$ cat src/rtl/riscv_pipe_pkg.sv
// Shared constants for the 5-stage RISC-V pipeline: control-bundle layout and the NOP bundle.
package riscv_pipe_pkg;

  localparam int unsigned CTRL_W = 11;
  localparam int unsigned REG_W  = 5;

  // Bit positions inside the packed control bundle
  localparam int unsigned CTRL_REG_WRITE  = 10;
  localparam int unsigned CTRL_MEM_READ   = 9;
  localparam int unsigned CTRL_MEM_WRITE  = 8;
  localparam int unsigned CTRL_MEM_TO_REG = 7;
  localparam int unsigned CTRL_ALU_SRC    = 6;
  localparam int unsigned CTRL_BRANCH     = 5;
  localparam int unsigned CTRL_JUMP       = 4;
  localparam int unsigned CTRL_ALU_OP_LSB = 0;
  localparam int unsigned CTRL_ALU_OP_W   = 4;

  localparam logic [CTRL_W-1:0] CTRL_NOP = '0;

endpackage

$ cat src/rtl/load_use_detect.sv
// Combinational load-use hazard equation: a load in EX whose rd is read by the instruction in ID.
module load_use_detect
  import riscv_pipe_pkg::*;
(
  input  logic             i_id_valid,
  input  logic [REG_W-1:0] i_id_rs1,
  input  logic [REG_W-1:0] i_id_rs2,
  input  logic             i_id_use_rs1,
  input  logic             i_id_use_rs2,
  input  logic             i_ex_valid,
  input  logic             i_ex_mem_read,
  input  logic [REG_W-1:0] i_ex_rd,
  output logic             o_hazard
);

  logic w_rs1_match;
  logic w_rs2_match;

  assign w_rs1_match = i_id_use_rs1 && (i_id_rs1 == i_ex_rd);
  assign w_rs2_match = i_id_use_rs2 && (i_id_rs2 == i_ex_rd);

  // x0 is never a real dependency
  assign o_hazard = i_id_valid && i_ex_valid && i_ex_mem_read && (i_ex_rd != '0) &&
                    (w_rs1_match || w_rs2_match);

endmodule

$ cat src/rtl/id_ex_stage.sv
// ID/EX pipeline register with load-use stall, flush bubble, global hold and saturating
// stall/flush event counters.
module id_ex_stage
  import riscv_pipe_pkg::*;
#(
  parameter int unsigned XLEN  = 32,
  parameter int unsigned CNT_W = 16
) (
  input  logic              clk,
  input  logic              rst,
  input  logic              id_valid,
  input  logic [XLEN-1:0]   id_pc,
  input  logic [XLEN-1:0]   id_rs1_data,
  input  logic [XLEN-1:0]   id_rs2_data,
  input  logic [XLEN-1:0]   id_imm,
  input  logic [REG_W-1:0]  id_rs1,
  input  logic [REG_W-1:0]  id_rs2,
  input  logic [REG_W-1:0]  id_rd,
  input  logic              id_use_rs1,
  input  logic              id_use_rs2,
  input  logic [CTRL_W-1:0] id_ctrl,
  input  logic              ex_flush,
  input  logic              hold,
  output logic              pc_write,
  output logic              if_id_write,
  output logic              load_use_stall,
  output logic              id_ex_valid,
  output logic [XLEN-1:0]   id_ex_pc,
  output logic [XLEN-1:0]   id_ex_rs1_data,
  output logic [XLEN-1:0]   id_ex_rs2_data,
  output logic [XLEN-1:0]   id_ex_imm,
  output logic [REG_W-1:0]  id_ex_rs1,
  output logic [REG_W-1:0]  id_ex_rs2,
  output logic [REG_W-1:0]  id_ex_rd,
  output logic [CTRL_W-1:0] id_ex_ctrl,
  output logic [CNT_W-1:0]  stall_cnt,
  output logic [CNT_W-1:0]  flush_cnt
);

  logic              r_valid;
  logic [XLEN-1:0]   r_pc;
  logic [XLEN-1:0]   r_rs1_data;
  logic [XLEN-1:0]   r_rs2_data;
  logic [XLEN-1:0]   r_imm;
  logic [REG_W-1:0]  r_rs1;
  logic [REG_W-1:0]  r_rs2;
  logic [REG_W-1:0]  r_rd;
  logic [CTRL_W-1:0] r_ctrl;
  logic [CNT_W-1:0]  r_stall_cnt;
  logic [CNT_W-1:0]  r_flush_cnt;

  logic              w_hazard;
  logic              w_stall;
  logic [CNT_W-1:0]  w_stall_cnt_inc;
  logic [CNT_W-1:0]  w_flush_cnt_inc;

  load_use_detect u_load_use_detect (
    .i_id_valid    (id_valid),
    .i_id_rs1      (id_rs1),
    .i_id_rs2      (id_rs2),
    .i_id_use_rs1  (id_use_rs1),
    .i_id_use_rs2  (id_use_rs2),
    .i_ex_valid    (r_valid),
    .i_ex_mem_read (r_ctrl[CTRL_MEM_READ]),
    .i_ex_rd       (r_rd),
    .o_hazard      (w_hazard)
  );

  // A flush squashes the ID instruction anyway, so it must not also stall the redirect
  assign w_stall     = w_hazard && !ex_flush && !rst;
  assign pc_write    = !rst && !hold && !w_stall;
  assign if_id_write = !rst && !hold && !w_stall;

  always_comb begin
    w_stall_cnt_inc = (&r_stall_cnt) ? r_stall_cnt : r_stall_cnt + CNT_W'(1);
    w_flush_cnt_inc = (&r_flush_cnt) ? r_flush_cnt : r_flush_cnt + CNT_W'(1);
  end

  always_ff @(posedge clk) begin
    if (rst || (!hold && (ex_flush || w_stall))) begin
      r_valid    <= 1'b0;
      r_pc       <= '0;
      r_rs1_data <= '0;
      r_rs2_data <= '0;
      r_imm      <= '0;
      r_rs1      <= '0;
      r_rs2      <= '0;
      r_rd       <= '0;
      r_ctrl     <= CTRL_NOP;
    end else if (!hold) begin
      r_valid    <= id_valid;
      r_pc       <= id_pc;
      r_rs1_data <= id_rs1_data;
      r_rs2_data <= id_rs2_data;
      r_imm      <= id_imm;
      r_rs1      <= id_rs1;
      r_rs2      <= id_rs2;
      r_rd       <= id_rd;
      r_ctrl     <= id_ctrl;
    end
  end

  always_ff @(posedge clk) begin
    if (rst) begin
      r_stall_cnt <= '0;
      r_flush_cnt <= '0;
    end else if (!hold) begin
      if (ex_flush) begin
        r_flush_cnt <= w_flush_cnt_inc;
      end else if (w_stall) begin
        r_stall_cnt <= w_stall_cnt_inc;
      end
    end
  end

  assign load_use_stall = w_stall;
  assign id_ex_valid    = r_valid;
  assign id_ex_pc       = r_pc;
  assign id_ex_rs1_data = r_rs1_data;
  assign id_ex_rs2_data = r_rs2_data;
  assign id_ex_imm      = r_imm;
  assign id_ex_rs1      = r_rs1;
  assign id_ex_rs2      = r_rs2;
  assign id_ex_rd       = r_rd;
  assign id_ex_ctrl     = r_ctrl;
  assign stall_cnt      = r_stall_cnt;
  assign flush_cnt      = r_flush_cnt;

endmodule

$ cat config.mk
export PLATFORM = asap7
export DESIGN_NAME = id_ex_stage
export DESIGN_NICKNAME = d
export VERILOG_FILES = /design/src/rtl/riscv_pipe_pkg.sv /design/src/rtl/load_use_detect.sv /design/src/rtl/id_ex_stage.sv
export SDC_FILE = /design/constraint.sdc
export NUM_CORES = 1
export LEC_CHECK = 0
export BUFFER_PORTS_ARGS = -buffer_cell BUFx2_ASAP7_75t_R
export CAP_MARGIN = 20
export CORE_MARGIN = 1.5
export CORE_UTILIZATION = 37
export CORNER = WC
export CTS_BUF_LIST = BUFx2_ASAP7_75t_R
export CTS_CLUSTER_SIZE = 40
export DETAILED_ROUTE_END_ITERATION = 10
export PLACE_DENSITY = 0.66
export SLEW_MARGIN = 20
export SYNTH_ARGS = -nofsm -noshare
export SYNTH_HDL_FRONTEND = slang
export SYNTH_SLANG_ARGS = --single-unit
$ cat constraint.sdc
# times in ps, capacitances in fF
create_clock -name clk -period 630 [get_ports clk]
set_clock_uncertainty 5 [all_clocks]
set_input_delay 126 -clock clk [delete_from_list [all_inputs] [get_ports clk]]
set_output_delay 126 -clock clk [all_outputs]
set_load 1 [all_outputs]
== Word-level counts from Yosys, hierarchy flattened ==
Index checks and enable logic that the tools add are counted.

* Bits of input ports: 161
* Bits in registers: 187
* Output and inout bits: 190

* Bitwise operators: 4
* Add/subtract/negate cells: 2
* Equal/unequal tests: 2
* Reductions and logical operators: 23

{| class="wikitable"
|+ Operators by type and width
! kind !! number
|-
| 16-bit by 1-bit adder with 16-bit output, second input constant || 2
|-
| 16-bit AND reduction || 2
|-
| 1-bit logical AND || 11
|-
| 5-bit equality test || 2
|-
| 5-bit nonzero test || 1
|-
| 1-bit logical NOT || 4
|-
| 1-bit inverter || 4
|-
| 4-bit AND reduction || 1
|-
| 1-bit logical OR || 3
|-
| 3-bit AND reduction || 1
|}

== Longest topological paths before layout ==
Gate-level depths: netlist of the first run.

* Word-level depth: 9
* Gate-level depth with buffers: 9
* Depth with buffers taken out: 6

== Hierarchy ==
Synthesis of the first run repeated with hierarchy kept, for this count alone.

* Cell total of the unflattened synthesis: 1,034
* Area, all modules: 124.659 um^2

{| class="wikitable"
|+ Modules (own cells, without submodules)
! module !! instances !! area an instance (um^2) !! cells each
|-
| id_ex_stage || 1 || 122.326 || 1,017
|-
| load_use_detect || 1 || 2.333 || 17
|}

== Worst setup path after synthesis of the first run ==
Ideal clock, no wire load.

* Path kind: in2reg
* From: input port id_rs1[3]
* To: register r_ctrl[0], in the netlist id_ex_ctrl[0]
* Buffers on the path: 3
* Setup slack: 118.0 ps
* Cell stages on the path: 9
* Library setup time: 7.9 ps
* Arrival time: 499.1 ps
* Path through: XOR2x2 > AND4x1 > AOI22x1 > OR2x2 > OA211x2 > BUFx6f > BUFx4f > OA211x2 > BUFx6f

* Word-level cells in the longest chain between the ends: 9

{| class="wikitable"
|+ Ends and longest elaborated chain
! element !! RTL line !! text
|-
| from (decl) || id_ex_stage.sv:16 || <nowiki>input logic [REG_W-1:0] id_rs1,</nowiki>
|-
| 5-bit equality test || load_use_detect.sv:19 || <nowiki>assign w_rs1_match = i_id_use_rs1 && (i_id_rs1 == i_ex_rd);</nowiki>
|-
| 1-bit logical AND || load_use_detect.sv:19 ||
|-
| 1-bit logical OR || load_use_detect.sv:24 || <nowiki>(w_rs1_match || w_rs2_match);</nowiki>
|-
| 1-bit logical AND || load_use_detect.sv:23 || <nowiki>assign o_hazard = i_id_valid && i_ex_valid && i_ex_mem_read && (i_ex_rd != '0) &&</nowiki>
|-
| 1-bit logical AND (2 in series) || id_ex_stage.sv:70 || <nowiki>assign w_stall = w_hazard && !ex_flush && !rst;</nowiki>
|-
| 1-bit logical OR || id_ex_stage.sv:80 || <nowiki>if (rst || (!hold && (ex_flush || w_stall))) begin</nowiki>
|-
| 1-bit logical AND || id_ex_stage.sv:80 ||
|-
| 1-bit logical OR || id_ex_stage.sv:80 ||
|-
| to (signal assigned) || id_ex_stage.sv:99 || <nowiki>r_ctrl <= id_ctrl;</nowiki>
|-
| to (decl) || id_ex_stage.sv:48 || <nowiki>logic [CTRL_W-1:0] r_ctrl;</nowiki>
|}

Every way passes these cells.
A chain may end at the register's enable or synchronous reset.

== Worst setup path in the final report of the first run ==
* From: register r_rd[0], in the netlist id_ex_rd[0]
* To: output port if_id_write

* Word-level cells in the longest chain between the ends: 8
* Elaborated cells on any way between the ends: 12
* Classes of those cells: 2 x eq/ne; 10 x reduce/logical

{| class="wikitable"
|+ Ends and longest elaborated chain
! element !! RTL line !! text
|-
| from (decl) || id_ex_stage.sv:47 || <nowiki>logic [REG_W-1:0] r_rd;</nowiki>
|-
| from (signal assigned) || id_ex_stage.sv:98 || <nowiki>r_rd <= id_rd;</nowiki>
|-
| 5-bit equality test, on equally long branches || load_use_detect.sv:19, load_use_detect.sv:20 ||
|-
| 1-bit logical AND, on equally long branches || load_use_detect.sv:19, load_use_detect.sv:20 ||
|-
| 1-bit logical OR || load_use_detect.sv:24 ||
|-
| 1-bit logical AND (*) || load_use_detect.sv:23 ||
|-
| 1-bit logical AND (*) (2 in series) || id_ex_stage.sv:70 ||
|-
| 1-bit logical NOT (*) || id_ex_stage.sv:72 || <nowiki>assign if_id_write = !rst && !hold && !w_stall;</nowiki>
|-
| 1-bit logical AND (*) || id_ex_stage.sv:72 ||
|-
| to (decl) || id_ex_stage.sv:25 || <nowiki>output logic if_id_write,</nowiki>
|}

Mark *: on every way between the ends. The rest lies on a longest branch, timed or not.

==> metrics.csv, run 1 <==
stage,metric,value,unit
worst_setup_path,critPathLaunchType,flop,
worst_setup_path,reg2reg_depth,8,
final_layout,fin_area,153.5,um^2
floorplanning,die_y,21.64,um
worst_setup_path,r2r-end,id_ex_imm[20]$_SDFFE_PP0N_,
global_routing,grt.overflow.total,0,
synth,avgSynthCellArea,0.1229,um^2
timing,setup_viol,2,
worst_setup_path,cp-end-kind,output port,
cts,root_buffer,BUFx2,
worst_setup_path,required,499,ps
worst_setup_path,r2r_start,id_ex_rd[0]$_SDFFE_PP0N_,
power_and_ir_drop,power.density,3462,mW/mm^2
worst_setup_path,crit_arrival,507,ps
timing,finalCritPeriodShare,101.3,%
synth,synth-main-ff-cell,DFFHQNx1,
cts,htree_levels,4,
detailed_routing,ant_nets,0,
timing,fin_crit,638.3,ps
floorplanning,dieArea,468.2,um^2
timing,finalHoldViolCount,0,
detailed_routing,drc,0,
power_and_ir_drop,ir_drop,1192,uV
timing,relSlewSlack,9.376,%
synth,syn-instance-count,1046,
hold_path,hp-start,id_rs1[0],
detailed_routing,wl_per_cell,2.005,um
synth,ys_seq_elements,187,
final_layout,synthToLayoutAreaGrowth,19.44,%
timing,tightest_slew,290.0,ps
timing,rsz0062_at_grt,true,
timing,setup_ws,-8.282,ps
place,place_area,139.2,um^2
cts,clk_latency,139,ps
worst_setup_path,crit_fanout,4,
final_layout,finish.utilization,45.02,%
global_routing,track_usage,7.329,%
cts,cts.path.max_buffers,2,
floorplanning,rows,68,
floorplanning,start_util,37.69,%
cts,cts_made_buffers,17,
floorplanning,die_w,21.64,um
timing,finalMaxSlewViolations,0,
run_status,violations,setup timing,
worst_setup_path,critPathKind,flop to output port,
cts,numClockSinks,187,
final_layout,n_antenna_cell,0,
worst_setup_path,reg2reg_slack,18,ps
cts,clk_pin_slew,77,ps
global_routing,grt_pass1_vias,8004,
synth,synth.distinct_cells,30,
synth,ys_warn_count,1,
detailed_routing,drt_wl_total,3021,um
timing,timing.fmax,1.567,GHz
final_layout,drive_above_1_share,54.12,%
cts,cts_resized,0,
detailed_routing,drt_pass1_iterations,4,
hold_path,hold_path_class,input port to flop,
synth,async_reset_ff_share,0,%
global_routing,grt_pass1_wl,4296,um
detailed_routing,avgViaCountPerCell,6.147,
final_layout,layout_common_cells,"BUFx2 (524), INVx1 (198), DFFHQNx1 (187), NAND2x1 (164), OA211x2 (162)",
detailed_routing,via_count,9263,
timing,setup_tns,-16.56,ps
place,hpwl,2254,um
floorplanning,ios,351,
final_layout,fin_nets,1519,
cts,tritoncts,built,
place,io_buffers,350,
hold_path,min_path_cells,2,
power_and_ir_drop,p_leak,1881,nW
floorplanning,coreArea,341.1,um^2
final_layout,final_common_cell,BUFx2,
place,gp_congestion,0.5473,
global_routing,grt_max_degree,91,
synth,yosysSeqAreaShare,42.42,%
detailed_routing,drtIter0Drc,158,
hold_path,min_to,id_ex_rs1[0]$_SDFFE_PP0N_,
run,cap_viol_max_count,0,
run_status,status,"complete, but fails checks",
synth,syn_nets,1207,
synth,netlist_area,128.5,um^2
==> flip-flops by register name (all words and copies together) (netlist names) <==
register / count
id_ex_imm: 32
id_ex_rs1: 5
id_ex_rs2: 5
id_ex_valid: 1
id_ex_rs2_data: 32
id_ex_rs1_data: 32
stall_cnt: 16
id_ex_ctrl: 11
id_ex_pc: 32
id_ex_rd: 5
flush_cnt: 16
==> cell usage after synthesis (2+ instances only) <==
master | instances | area, um^2
NOR3x1 | 2 | 0.3208
BUFx3 | 145 | 12.68
AOI21x1 | 5 | 0.5832
XOR2x2 | 10 | 1.604
OAI21x1 | 3 | 0.3499
AND2x2 | 8 | 0.6998
AND4x1 | 2 | 0.2041
OR5x1 | 4 | 0.4666
AO21x1 | 13 | 1.137
BUFx6f | 21 | 3.062
NOR2x1 | 10 | 0.8748
INVx1 | 198 | 8.661
OA21x2 | 2 | 0.2041
AND3x1 | 17 | 1.487
XNOR2x2 | 5 | 0.8019
DFFHQNx1 | 187 | 54.53
OR3x1 | 9 | 0.7873
NAND3x1 | 2 | 0.3208
OR4x1 | 8 | 0.8165
NAND2x1 | 164 | 14.35
OA211x2 | 162 | 18.90
BUFx2 | 53 | 3.864
OR2x2 | 9 | 0.7873
==> worst max path at each step <==
stage	end	cells after the start	slack, ps	startpoint
2_1_floorplan	id_ex_ctrl[0]$_SDFFE_PP0N_	9	118	id_rs1[3]
3_3_place_gp	id_ex_imm[3]$_SDFFE_PP0N_	8	52	id_rs1[4]
3_5_place_dp	id_ex_imm[13]$_SDFFE_PP0N_	8	51	id_rs1[3]
4_1_cts	if_id_write	6	-28	id_ex_rd[2]$_SDFFE_PP0N_
5_1_grt	pc_write	6	-44	id_ex_rd[2]$_SDFFE_PP0N_
6_report	if_id_write	6	-8	id_ex_rd[0]$_SDFFE_PP0N_
==> stage by stage <==
| step | worst slack [ps] | power, W | hold WS, ps | instances |
|---|---|---|---|---|
| floorplan | 118.0 | 0.0003875 | 75.27 | 1046 |
| global placement | 51.88 | 0.0003991 | 78.52 | 1319 |
| detailed placement | 51.32 | 0.0003999 | 79.53 | 1319 |
| CTS | -27.95 | 0.0005238 | 2.403 | 1360 |
| global route | -44.04 | 0.0005511 | 0.04388 | 1507 |
| finish | -8.282 | 0.0005315 | 22.50 | 1507 |
==> final cells by class <==
type                            instances  area, um^2
Clock buffer                           20       1.458
Clock inverter                         12      0.9477
Fill cell                            1672       187.5
Inverter                              198       8.661
Multi-Input combinational cell        441       45.62
Sequential cell                       187       54.53
Tap cell                              136       3.966
Timing Repair Buffer                  513       38.35
==> kinds of logic after synthesis <==
| kind of cell | after synthesis | share of synthesized area (%) |
|---|---|---|
| buffers and inverters | 418 | 22.08 |
| and+or+nand+nor | 236 | 16.52 |
| AOI/OAI and AO/OA | 190 | 17.11 |
| DFF | 187 | 42.42 |
| xor gates and xnor gates | 15 | 1.872 |
==> routing by layer <==
layer  wire length, um  up-vias  part of all wire [%]  global-route usage (%)
M5                 260        0                   8.6                   5.021
M7                   0        -                     0                       0
M1                   -     3779                     -                       -
M2                1117     4723                    37                   14.98
M3                1310      550                    43                   12.32
M6                   0        0                     0                       0
M4                 333      211                    11                   4.343
==> worst max-delay path: stages, from the launching register on <==
cell and delay [ps]:
DFFHQNx1 120, XOR2x2 62, AND4x1 52, AOI22x1 23
OR2x2 43, AND3x1 33, BUFx2 34
==> power breakdown <==
part / leakage, nW / internal, W / switching, W
clock network: 33.4 / 0.0000326 / 0.0000962
registers: 508 / 0.000292 / 0.0000104
logic: 1340 / 0.0000586 / 0.0000404
total: 1880 / 0.000383 / 0.000147
==> timing repair <==
item                       4_1_cts  5_1_grt
hold buffers                     2      144
pin swaps                        3        0
setup buffers                    7        1
hold endpoints to repair         1      144
setup endpoints to repair        3        3
(Power assumes the default switching activity.)
==> run 2: changes to the inputs <==
CORE_UTILIZATION = 53   (was 37)
PLACE_DENSITY = 0.87   (was 0.66)
SLEW_MARGIN = 40   (was 20)
==> metrics.csv, run 2 (same netlist as run 1, synthesis figures left out) <==
stage,metric,value,unit,change
timing,fin_crit,640.5,ps,was 638.3 ps
cts,clk_pin_slew,85,ps,was 77 ps
floorplanning,ios,351,,unchanged
floorplanning,die_w,18.57,um,was 21.64 um
timing,setup_viol,2,,unchanged
final_layout,drive_above_1_share,51.84,%,was 54.12%
final_layout,layout_common_cells,"BUFx2 (443), INVx1 (198), DFFHQNx1 (187), NAND2x1 (164), OA211x2 (162)",,"was BUFx2 (524), INVx1 (198), DFFHQNx1 (187), NAND2x1 (164), OA211x2 (162)"
detailed_routing,drt_wl_total,2840,um,was 3021 um
worst_setup_path,cp_slowest_cell,DFFHQNx1,,unchanged
floorplanning,die_y,18.57,um,was 21.64 um
timing,rsz0062_at_grt,true,,unchanged
floorplanning,start_util,53.70,%,was 37.69%
detailed_routing,wl_per_cell,2.006,um,was 2.005 um
run_status,violations,setup timing,,unchanged
timing,finalMaxSlewViolations,0,,unchanged
run_status,status,"complete, but fails checks",,unchanged
cts,numClockSinks,187,,unchanged
worst_setup_path,critPathLaunchType,flop,,unchanged
detailed_routing,avgViaCountPerCell,6.345,,was 6.147
floorplanning,dieArea,345.0,um^2,was 468.2 um^2
detailed_routing,via_count,8985,,"was 9,263"
worst_setup_path,critPathTopFamily,simple AND/OR/NAND/NOR gates,,unchanged
worst_setup_path,crit_arrival,509,ps,was 507 ps
final_layout,final_cell_count_no_fill,1416,,"was 1,507"
final_layout,final_common_cell,BUFx2,,unchanged
timing,whs,16.40,ps,was 22.50 ps
timing,timing.fmax,1.561,GHz,was 1.567 GHz
timing,relSlewSlack,48.43,%,was 9.376%
floorplanning,rows,57,,was 68
detailed_routing,drt_pass1_iterations,5,,was 4
place,place_area,139.4,um^2,was 139.2 um^2
final_layout,register_area,54.53,um^2,unchanged
cts,htree_levels,4,,unchanged
final_layout,n_fill_cell,1128,,"was 1,672"
timing,finalHoldViolCount,0,,unchanged
timing,setup_ws,-10.50,ps,was -8.282 ps
final_layout,fin_area,150.4,um^2,was 153.5 um^2
worst_setup_path,required,499,ps,about the same
place,dp.cells,1301,,"was 1,319"
timing,tightest_slew,165.0,ps,was 290.0 ps
worst_setup_path,crit_fanout,4,,unchanged
final_layout,fin_nets,1450,,"was 1,519"
power_and_ir_drop,total_power,0.0005449,W,was 0.0005315 W
place,gp_congestion,0.5636,,was 0.5473
detailed_routing,ant_nets,0,,unchanged
global_routing,grt_pass1_vias,7940,,"was 8,004"
worst_setup_path,critPathKind,flop to output port,,unchanged
worst_setup_path,path_cells,XOR2x2 -> AND4x2 -> AOI22x1 -> OR2x2 -> AND3x2 -> BUFx3,,was XOR2x2 -> AND4x1 -> AOI22x1 -> OR2x2 -> AND3x1 -> BUFx2
worst_setup_path,critical-path-max-stage-delay,124,ps,was 120 ps
global_routing,track_usage,9.269,%,was 7.329%
final_layout,multi_input_area,45.65,um^2,was 45.62 um^2
power_and_ir_drop,power.density,3622,mW/mm^2,was 3462 mW/mm^2
global_routing,grt.overflow.total,0,,unchanged
place,hpwl,2165,um,was 2254 um
global_routing,grt_pass1_wl,4117,um,was 4296 um
detailed_routing,drtIter0Drc,210,,was 158
cts,root_buffer,BUFx2,,unchanged
timing,finalCritPeriodShare,101.7,%,was 101.3%
cts,cts_made_buffers,17,,unchanged
power_and_ir_drop,p_leak,1856,nW,was 1881 nW
cts,tritoncts,built,,unchanged
detailed_routing,drc,0,,unchanged
final_layout,synthToLayoutAreaGrowth,17.04,%,was 19.44%
cts,clk_latency,137,ps,was 139 ps
cts,cts.path.max_buffers,2,,unchanged
worst_setup_path,crit_buf_inv,1,,unchanged
final_layout,n_antenna_cell,0,,unchanged
place,io_buffers,350,,unchanged
global_routing,grt_max_degree,86,,was 91
worst_setup_path,cp-end-kind,output port,,unchanged
hold_path,hold_path_class,input port to flop,,unchanged
run,cap_viol_max_count,0,,unchanged
floorplanning,coreArea,239.3,um^2,was 341.1 um^2
power_and_ir_drop,ir_drop,1683,uV,was 1192 uV
run 2: cell count changes in the layout (fill, tap and decap cells not counted), sizes merged:
cell,delta
BUF,-72
CKINVDC,+6
INV,-3
run 2: per-stage QoR:
| step | worst slack [ps] | setup TNS (ps) | util (%) |
|---|---|---|---|
| 6_report | -10.50 | -20.91 | 62.85 |
| 3_3_place_gp | 68.30 | 0 | 57.90 |
| 2_1_floorplan | 118.0 | 0 | - |
| 5_1_grt | -37.53 | -92.44 | 62.85 |
| 4_1_cts | -24.92 | -50.26 | 60.07 |
| 3_5_place_dp | 67.80 | 0 | 58.26 |
run 2: report_power, final:
group | total, W | switching [W] | internal [W]
sequential | 0.000303 | 0.0000106 | 0.000292
combinational | 0.0000951 | 0.0000389 | 0.0000549
clock | 0.000147 | 0.000110 | 0.0000372
run 2: path summary, 6_finish.rpt:
path                                                  from                         endpoint  slack, ps  cells after the start
worst max-delay path              id_ex_rd[4]$_SDFFE_PP0N_                         pc_write        -10                      6
worst max register to register    id_ex_rd[4]$_SDFFE_PP0N_  id_ex_rs1_data[30]$_SDFFE_PP0N_         57                      8
worst min-delay path                             id_pc[11]        id_ex_pc[11]$_SDFFE_PP0N_         16                      2
worst min register to register  stall_cnt[15]$_SDFFE_PP0P_       stall_cnt[15]$_SDFFE_PP0P_         77                      1
run 2: area by class of cell:
class                           instances  area share (%)
Timing Repair Buffer                  444           22.80
Tap cell                              114           2.210
Multi-Input combinational cell        441           30.35
Clock buffer                           17          0.8238
Sequential cell                       187           36.25
Inverter                              198           5.757
Clock inverter                         15           1.812
run 2: repair_timing:
item | 4_1_cts | 5_1_grt
setup endpoints to repair | 3 | 3
gates resized for setup | 4 | 1
hold buffers | 0 | 68
hold endpoints to repair | 0 | 69
pin swaps | 4 | 2
setup buffers | 4 | 7
run 2: worst register-to-register path, stage delays in order, from the launching register on:
cell	delay [ps]
DFFHQNx1	124
XOR2x2	65
AND4x2	56
AOI22x1	20
OR2x2	44
BUFx2	35
OA211x2	55
BUFx6f	46
OA211x2	120
run 2: metal layers:
layer,global-route usage (%),up-vias,wire length (um)
M1,-,3641,-
M2,18.54,4470,924
M3,16.43,644,1257
M4,5.532,230,386
M5,5.652,0,271
M6,0,0,0
M7,0,-,0
